===== src/rtl/sfu_pkg.sv =====
`default_nettype none
// ============================================================================
//  Module      : sfu_pkg
//  Description : Opcode encodings, state type and small decode helpers shared
//                by the sequential function unit and its ALU core.
//  Revision    : 1.0 - initial release
// ============================================================================
package sfu_pkg;

   // Function-select encodings (5-bit G). Logic ops ignore G[0].
   localparam logic [4:0] OP_PASS = 5'b00000;
   localparam logic [4:0] OP_INC  = 5'b00001;
   localparam logic [4:0] OP_ADD  = 5'b00010;
   localparam logic [4:0] OP_ADDC = 5'b00011;
   localparam logic [4:0] OP_SUBB = 5'b00100;
   localparam logic [4:0] OP_SUB  = 5'b00101;
   localparam logic [4:0] OP_DEC  = 5'b00110;
   localparam logic [4:0] OP_AND  = 5'b01000;
   localparam logic [4:0] OP_OR   = 5'b01010;
   localparam logic [4:0] OP_XOR  = 5'b01100;
   localparam logic [4:0] OP_NOT  = 5'b01110;
   localparam logic [4:0] OP_SRL  = 5'b10000;
   localparam logic [4:0] OP_SLL  = 5'b10001;
   localparam logic [4:0] OP_SRA  = 5'b10010;
   localparam logic [4:0] OP_ROR  = 5'b10011;

   // Controller states.
   typedef enum logic [0:0] {
      S_IDLE  = 1'b0,
      S_SHIFT = 1'b1
   } state_t;

   // True for the four real shift opcodes; other 1xxxx codes are pass-through.
   function automatic logic is_shift_op(input logic [4:0] g);
      return (g == OP_SRL) || (g == OP_SLL) || (g == OP_SRA) || (g == OP_ROR);
   endfunction

endpackage : sfu_pkg
`default_nettype wire


===== src/rtl/sfu_alu_core.sv =====
`default_nettype none
// ============================================================================
//  Module      : sfu_alu_core
//  Description : Purely combinational single-cycle ALU: arithmetic group
//                (G[3]=0) and logic group (G[3]=1). Produces result, carry
//                and overflow; shift-group handling lives in the parent.
//  Revision    : 1.0 - initial release
// ============================================================================
module sfu_alu_core #(
   parameter int WIDTH = 8
) (
   input  logic [3:0]       g,
   input  logic [WIDTH-1:0] a,
   input  logic [WIDTH-1:0] b,
   output logic [WIDTH-1:0] result,
   output logic             carry,
   output logic             ovf
);

   logic [WIDTH:0]   w_sum;
   logic [WIDTH-1:0] w_b_op;

   // Arithmetic: A + {0, B, ~B, all-ones} + G[0]; logic ops otherwise.
   always_comb begin
      result = a;
      carry  = 1'b0;
      ovf    = 1'b0;
      w_b_op = '0;
      w_sum  = '0;
      if (!g[3]) begin
         case (g[2:1])
            2'b00:   w_b_op = '0;
            2'b01:   w_b_op = b;
            2'b10:   w_b_op = ~b;
            default: w_b_op = '1;
         endcase
         w_sum = {1'b0, a} + {1'b0, w_b_op} + {{WIDTH{1'b0}}, g[0]};
         // 0111 is a plain transfer of A with clear flags, not A + all-ones + 1.
         if (g[2:0] != 3'b111) begin
            result = w_sum[WIDTH-1:0];
            carry  = w_sum[WIDTH];
            // Carry into the MSB recovered from the MSB sum bit, XOR carry out.
            ovf    = a[WIDTH-1] ^ w_b_op[WIDTH-1] ^ w_sum[WIDTH-1] ^ w_sum[WIDTH];
         end
      end else begin
         case (g[2:1])
            2'b00:   result = a & b;
            2'b01:   result = a | b;
            2'b10:   result = a ^ b;
            default: result = ~a;
         endcase
      end
   end

endmodule : sfu_alu_core
`default_nettype wire


===== src/rtl/sequential_function_unit.sv =====
`default_nettype none
// ============================================================================
//  Module      : sequential_function_unit
//  Description : Registered function unit with start/busy/done handshake.
//                ALU ops finish in one clock; shift ops walk a separate
//                working register one bit per clock, then write F/flags.
//  Revision    : 1.0 - initial release
// ============================================================================
module sequential_function_unit
   import sfu_pkg::*;
#(
   parameter  int WIDTH = 8,
   localparam int SHW   = $clog2(WIDTH)
) (
   input  logic             clk,
   input  logic             rst,
   input  logic             start,
   input  logic [4:0]       G,
   input  logic [WIDTH-1:0] A,
   input  logic [WIDTH-1:0] B,
   input  logic [SHW-1:0]   SH,
   output logic             busy,
   output logic             done,
   output logic [WIDTH-1:0] F,
   output logic             V,
   output logic             C,
   output logic             N,
   output logic             Z
);

   state_t           state_q, state_d;
   logic [WIDTH-1:0] work_q,  work_d;
   logic [SHW-1:0]   count_q, count_d;
   logic [1:0]       sop_q,   sop_d;
   logic [WIDTH-1:0] f_q,     f_d;
   logic             v_q,     v_d;
   logic             c_q,     c_d;
   logic             n_q,     n_d;
   logic             z_q,     z_d;
   logic             done_q,  done_d;

   logic [WIDTH-1:0] w_alu_res;
   logic             w_alu_c;
   logic             w_alu_v;
   logic [WIDTH-1:0] w_shifted;
   logic             w_shift_out;

   sfu_alu_core #(.WIDTH(WIDTH)) u_alu (
      .g      (G[3:0]),
      .a      (A),
      .b      (B),
      .result (w_alu_res),
      .carry  (w_alu_c),
      .ovf    (w_alu_v)
   );

   // One-bit step of the working register; ROR reports the bit entering the MSB.
   always_comb begin
      w_shifted   = work_q;
      w_shift_out = 1'b0;
      case (sop_q)
         OP_SRL[1:0]: begin
            w_shifted   = {1'b0, work_q[WIDTH-1:1]};
            w_shift_out = work_q[0];
         end
         OP_SLL[1:0]: begin
            w_shifted   = {work_q[WIDTH-2:0], 1'b0};
            w_shift_out = work_q[WIDTH-1];
         end
         OP_SRA[1:0]: begin
            w_shifted   = {work_q[WIDTH-1], work_q[WIDTH-1:1]};
            w_shift_out = work_q[0];
         end
         default: begin
            w_shifted   = {work_q[0], work_q[WIDTH-1:1]};
            w_shift_out = work_q[0];
         end
      endcase
   end

   // Next-state, working register, counter and result/flag write logic.
   always_comb begin
      state_d = state_q;
      work_d  = work_q;
      count_d = count_q;
      sop_d   = sop_q;
      f_d     = f_q;
      v_d     = v_q;
      c_d     = c_q;
      done_d  = 1'b0;
      case (state_q)
         S_IDLE: begin
            if (start) begin
               if (is_shift_op(G) && (SH != '0)) begin
                  state_d = S_SHIFT;
                  work_d  = A;
                  count_d = SH;
                  sop_d   = G[1:0];
               end else begin
                  done_d = 1'b1;
                  if (G[4]) begin
                     // Zero-length shifts and unused shift-group codes pass A.
                     f_d = A;
                     c_d = 1'b0;
                     v_d = 1'b0;
                  end else begin
                     f_d = w_alu_res;
                     c_d = w_alu_c;
                     v_d = w_alu_v;
                  end
               end
            end
         end
         default: begin
            work_d  = w_shifted;
            count_d = count_q - 1'b1;
            if (count_q == {{(SHW-1){1'b0}}, 1'b1}) begin
               state_d = S_IDLE;
               f_d     = w_shifted;
               c_d     = w_shift_out;
               v_d     = 1'b0;
               done_d  = 1'b1;
            end
         end
      endcase
      // N/Z always track whatever F is about to hold.
      n_d = f_d[WIDTH-1];
      z_d = (f_d == '0);
   end

   // State and output registers with synchronous reset.
   always_ff @(posedge clk) begin
      if (rst) begin
         state_q <= S_IDLE;
         work_q  <= '0;
         count_q <= '0;
         sop_q   <= '0;
         f_q     <= '0;
         v_q     <= 1'b0;
         c_q     <= 1'b0;
         n_q     <= 1'b0;
         z_q     <= 1'b0;
         done_q  <= 1'b0;
      end else begin
         state_q <= state_d;
         work_q  <= work_d;
         count_q <= count_d;
         sop_q   <= sop_d;
         f_q     <= f_d;
         v_q     <= v_d;
         c_q     <= c_d;
         n_q     <= n_d;
         z_q     <= z_d;
         done_q  <= done_d;
      end
   end

   assign busy = (state_q == S_SHIFT);
   assign done = done_q;
   assign F    = f_q;
   assign V    = v_q;
   assign C    = c_q;
   assign N    = n_q;
   assign Z    = z_q;

endmodule : sequential_function_unit
`default_nettype wire


===== config.mk =====
export PLATFORM = ihp-sg13g2
export DESIGN_NAME = sequential_function_unit
export DESIGN_NICKNAME = d
export VERILOG_FILES = /design/src/rtl/sfu_pkg.sv /design/src/rtl/sfu_alu_core.sv /design/src/rtl/sequential_function_unit.sv
export SDC_FILE = /design/constraint.sdc
export NUM_CORES = 1
export LEC_CHECK = 0
export BUFFER_PORTS_ARGS = -buffer_cell sg13g2_buf_4
export CORE_MARGIN = 20
export CORE_UTILIZATION = 30
export DETAILED_ROUTE_END_ITERATION = 12
export GPL_TIMING_DRIVEN = 0
export PLACE_DENSITY = 0.52
export REMOVE_ABC_BUFFERS = 1
export SYNTH_ARGS = -nofsm -noshare
export SYNTH_HDL_FRONTEND = slang
export SYNTH_SLANG_ARGS = --single-unit

===== constraint.sdc =====
create_clock -name clk -period 2.34 [get_ports clk]
set_input_delay 0.234 -clock clk [delete_from_list [all_inputs] [get_ports clk]]
set_output_delay 0.234 -clock clk [all_outputs]
set_load 0.005 [all_outputs]

==> impl_metrics.ini, run 1 <==
[outcome]
status = completed

[worst_setup_path]
slowest_delay_ns = 0.21
worstPathRequired_ns = 2.39
critPathSlowestCell = a221oi_1
crit_family = compound AO/OA/AOI/OAI gates
crit_buf_inv = 6
crit_fanout = 8
arrival_ns = 2.26
crit_path_start_kind = input pin
endpoint_kind = register
crit_chain = buf_4 > buf_4 > inv_2 > buf_1 > buf_2 > a221oi_1 > a221oi_1 > o21ai_1 > buf_2 > a21o_1 > a22oi_1 > nor4_2 > mux2_1 > a21o_2 > nor4_2
critical_path_class = in2reg

[sta]
rsz0062_at_grt = no
fin_tns_setup_ns = 0
worst_pin_slew_ns = 0.298
fmax_mhz = 453
finalSetupViolCount = 0
slew_violations = 0
period_minus_slack_ns = 2.21
hold_viol_final = 0
fanout_violations = 0
finalCritPeriodShare_pct = 94.3
skew_ns = 0.00515
relSlewSlack_pct = 88.1

[synthesis]
syn_inst = 477
ys.flop_type = dfrbpq_1
yosysWarnings = 1
syn_area_mm2 = 0.00572
postSynthAreaPerCell_um2 = 12.0
synth-seq-cells = 26
seq_area_frac_synth_pct = 22.3
synth_cell_type_count = 38

[power]
total_leakage_power_nw = 754
p_total_w = 0.00119
powerDensity_mw_per_mm2 = 186
ir_drop_v = 0.00267

[drt]
vias_per_cell = 6.26
drt-initial-drc-count = 213
vias = 3502
antenna_left = 0
post_drt_wl_per_cell_um = 25.5
drcViolationCount = 0
dr.pass1.iters = 4
totalWireLength_mm = 14.3

[clock_tree]
path_clk_slew_ns = 0.05
holdBufCountCts = 0
clkSinkCount = 26
cts_buffers = 5
root_buffer = buf_4
worstSkewPairLatency_ns = 0.20
h-tree-depth = 2
clk_path_buf_depth = 2
cts_tree = built

[run]
drv_cap = 0

[global_route]
track_usage_pct = 6.12
gr-total-overflow = 0
use_metal4_pct = 0
globalRoutemetal3Util_pct = 10.1
top_usage_layer = Metal2
antenna_found_initial = 0
metal2_usage_pct = 15.0
grt_pass1_wl_mm = 22.4
grt_max_degree = 9
grt_pass1_vias = 3476

[layout]
antennaDiodeCount = 0
nets = 586
drive_gt1_share_pct = 14.3
syn_to_final_growth_pct = 12.0

[floorplan]
die_x_um = 178
die_area_mm2 = 0.0317
rows = 35
die_h_um = 178
n_tap_cell = 0
fp.coreArea_mm2 = 0.0182
initial_utilization_pct = 31.4
io_pins = 41

[hold_path]
hp-class = in2reg

[placed_design]
hpwl_mm = 11.7
gp_congestion = 0.486
port_buffers = 40
-- kinds of logic after synthesis --
group | Yosys count | synth area share (%)
multiplexers | 16 | 5.52
AO/OA/AOI/OAI | 145 | 25.3
XOR/XNOR | 4 | 1.02
flip-flops | 26 | 22.3
buffers and inverters | 70 | 13.3
AND/OR/NAND/NOR | 215 | 32.5
other | 1 | 0.127
-- registers in the layout, indices dropped and copies added (netlist names) --
name,flops
count_q,3
done,1
work_q,8
Z,1
V,1
sop_q,2
F,8
busy,1
C,1
-- metrics by stage --
stage,area [um^2],hold slack [ns],instances,setup WS (ns),util (%)
after floorplan,5270,0.280,454,0.631,-
after global placement,5860,0.294,494,0.0357,32.1
after detailed placement,6240,0.308,547,-0.504,34.2
after CTS,6340,0.221,555,0.00994,34.8
after global routing,6410,0.224,559,0.0108,35.2
final,6410,0.219,559,0.133,35.2
-- area by class of cell --
type | count | area (um^2)
clock buffers | 5 | 72.6
clock inverters | 2 | 10.9
fillers | 1258 | 11800
inverters | 22 | 132
multi-input cells | 380 | 3700
flip-flops and latches | 26 | 1270
tie cells | 26 | 189
repair buffers | 98 | 1030
-- layout by cell type (no fill, tap or decap), types with 14 or more instances in the layout --
cell	Yosys	layout
tiehi	1	26
nand3_1	18	18
dfrbpq_1	26	26
buf_4	3	47
nor3_1	14	14
nor2_1	57	57
a21oi_1	49	47
a22oi_1	14	14
buf_1	27	49
nand2_1	59	59
inv_1	15	17
o21ai_1	60	60
-- path summary, 6_finish.rpt --
kind | slack, ns | cells after the start | end | from
hold reg to reg | 0.32 | 2 | V | V
setup / recovery | 0.13 | 15 | Z | G[1]
hold / removal | 0.22 | 3 | count_q[0] | SH[0]
setup reg to reg | 0.43 | 11 | Z | count_q[0]
-- tightest hold or removal path: stages --
cell      delay (ns)
buf_4           0.06
nand3_1         0.03
a221oi_1        0.06
-- routing by layer --
| metal | up-vias | wire length (um) | share of wire (%) |
|---|---|---|---|
| Metal1 | 1821 | - | - |
| Metal2 | 1586 | 7090 | 50 |
| Metal3 | 93 | 6650 | 47 |
| Metal4 | 2 | 503 | 3.5 |
| Metal5 | - | 22 | 0.15 |
-- synth_stat cells, types with 2 or more instances --
cell type	count	area, um^2
a21o_1	8	102
a21oi_1	49	445
a221oi_1	12	174
a22oi_1	14	152
and2_1	10	90.7
and3_1	3	38.1
buf_1	27	196
buf_2	4	36.3
buf_4	3	43.5
buf_8	13	307
dfrbpq_1	26	1270
inv_1	15	81.6
inv_2	7	50.8
mux2_1	12	218
mux2_2	3	59.9
nand2_1	59	428
nand2b_1	10	90.7
nand2b_2	2	29.0
nand3_1	18	163
nand3b_1	4	50.8
nand4_1	10	109
nor2_1	57	414
nor2_2	2	21.8
nor2b_1	10	90.7
nor3_1	14	127
nor4_1	8	87.1
nor4_2	2	43.5
o21ai_1	60	544
or2_2	2	21.8
or3_2	2	29.0
xnor2_1	4	58.1
-- power breakdown --
part / switching (W) / total (W) / internal, W
clock network: 0.000105 / 0.000188 / 0.0000819
logic: 0.000206 / 0.000361 / 0.000155
registers: 0.0000137 / 0.000645 / 0.000632
total: 0.000324 / 0.00119 / 0.000869
-- timing repair --
action / 4_1_cts / 5_1_grt
gates cloned: 0 / 0
pin swaps: 2 / 8
endpoints found under the setup margin: 5 / 4
setup buffers: 2 / 4
resized for setup: 4 / 9
Power figures use the tool's default switching activity.
==> run 2: changes to the inputs <==
--- a/config.mk
+++ b/config.mk
@@ -11,6 +11,7 @@
 export DETAILED_ROUTE_END_ITERATION = 12
 export GPL_TIMING_DRIVEN = 0
 export PLACE_DENSITY = 0.52
+export RECOVER_POWER = 50
 export REMOVE_ABC_BUFFERS = 1
 export SYNTH_ARGS = -nofsm -noshare
 export SYNTH_HDL_FRONTEND = slang
==> impl_metrics.ini, run 2 (same netlist as run 1, synthesis figures left out) <==
[outcome]
status = completed

[sta]
fanout_violations = 0
fmax_mhz = 452
rsz0062_at_grt = no
worst_pin_slew_ns = 0.300
skew_ns = 0.00461
relSlewSlack_pct = 88.0
fin_tns_setup_ns = 0
period_minus_slack_ns = 2.21
finalCritPeriodShare_pct = 94.5
slew_violations = 0
finalSetupViolCount = 0
hold_viol_final = 0

[placed_design]
hpwl_mm = 11.7
port_buffers = 40
gp_congestion = 0.486
dp_cells = 547

[floorplan]
die_x_um = 178
initial_utilization_pct = 31.4
die_area_mm2 = 0.0317
rows = 35
io_pins = 41
die_h_um = 178
fp.coreArea_mm2 = 0.0182
n_tap_cell = 0

[clock_tree]
cts_tree = built
clkSinkCount = 26
clk_path_buf_depth = 2
path_clk_slew_ns = 0.05
worstSkewPairLatency_ns = 0.20
cts_buffers = 5
h-tree-depth = 2
root_buffer = buf_4

[worst_setup_path]
rr_startpoint = count_q[0]
crit_path_start_kind = input pin
critical_path_class = in2reg
startpoint = G[1]
arrival_ns = 2.26
crit_fanout = 8
worstPathRequired_ns = 2.39
endpoint_kind = register

[power]
total_leakage_power_nw = 752
ir_drop_v = 0.00260
p_total_w = 0.00119
powerDensity_mw_per_mm2 = 185

[drt]
dr.pass1.iters = 4
vias_per_cell = 6.27
drt-initial-drc-count = 234
totalWireLength_mm = 14.3
antenna_left = 0
vias = 3506
drcViolationCount = 0
post_drt_wl_per_cell_um = 25.5

[layout]
drive_gt1_share_pct = 11.8
final_cells = 559
n_fill_cell = 1258
syn_to_final_growth_pct = 12.0
finish.utilization_pct = 35.2
nets = 586
layout_common_cells = o21ai_1 (60), nand2_1 (59), nor2_1 (57)
antennaDiodeCount = 0
final_common_cell = o21ai_1

[run]
drv_cap = 0

[hold_path]
hp-class = in2reg
hp-start = SH[0]

[global_route]
antenna_found_initial = 0
grt_pass1_wl_mm = 22.4
gr-total-overflow = 0
track_usage_pct = 6.12
grt_max_degree = 9
grt_pass1_vias = 3476
-- run 2: cell count changes in the layout (fill, tap and decap cells not counted) --
cell / previous run / this run
buf_4: 47 / 33
dlygate4sd2_1: 0 / 14
-- run 2: timing repair --
item | 4_1_cts | 5_1_grt
gates resized for setup | 4 | 9
endpoints found under the setup margin | 5 | 4
setup buffers | 2 | 4
hold buffers | 0 | 0
pin swaps | 2 | 8
-- run 2: metal layers --
layer | part of all wire, % | track usage [%] | routed length (um) | vias up
Metal3 | 46 | 10.1 | 6620 | 95
Metal4 | 3.7 | 0 | 531 | 0
Metal1 | - | - | - | 1824
Metal5 | 0 | 0 | 0 | -
Metal2 | 50 | 15.0 | 7110 | 1587
-- run 2: power by group --
part	total (W)	internal, W	switching, W
combinational	0.000358	0.000152	0.000206
sequential	0.000644	0.000632	0.0000123
clock	0.000185	0.0000819	0.000103
-- run 2: cell type report --
| cell class | instances | area [um^2] | share of cell area, % |
|---|---|---|---|
| multi-input combinational | 380 | 3700 | 57.8 |
| sequential | 26 | 1270 | 19.9 |
| timing repair buffer | 98 | 1030 | 16.1 |
| tie | 26 | 189 | 2.94 |
| inverter | 22 | 132 | 2.07 |
| clock buffer | 5 | 72.6 | 1.13 |
| clock inverter | 2 | 10.9 | 0.170 |
-- run 2: worst paths after layout --
check                                   to  slack, ns  cells after the start
worst max-delay path                     Z       0.13                     15
worst min-delay path            count_q[0]       0.23                      3
worst max register to register           Z       0.43                     11
worst min register to register           V       0.31                      2
-- run 2: worst max-delay path, stage by stage --
cell and delay, ns:
buf_4 0.10, buf_4 0.13, inv_2 0.03, buf_1 0.14, buf_2 0.16, a221oi_1 0.21, a221oi_1 0.12, o21ai_1 0.06
buf_2 0.11, a21o_1 0.16, a22oi_1 0.11, nor4_2 0.18, mux2_1 0.20, a21o_2 0.15, nor4_2 0.17
-- run 2: stage by stage --
stage	hold WS [ns]	setup slack, ns	area (um^2)
final	0.226	0.129	6410
after global routing	0.224	0.0108	6410
after CTS	0.221	0.00994	6340
after detailed placement	0.308	-0.504	6240
after global placement	0.294	0.0357	5860
after floorplan	0.280	0.631	5270
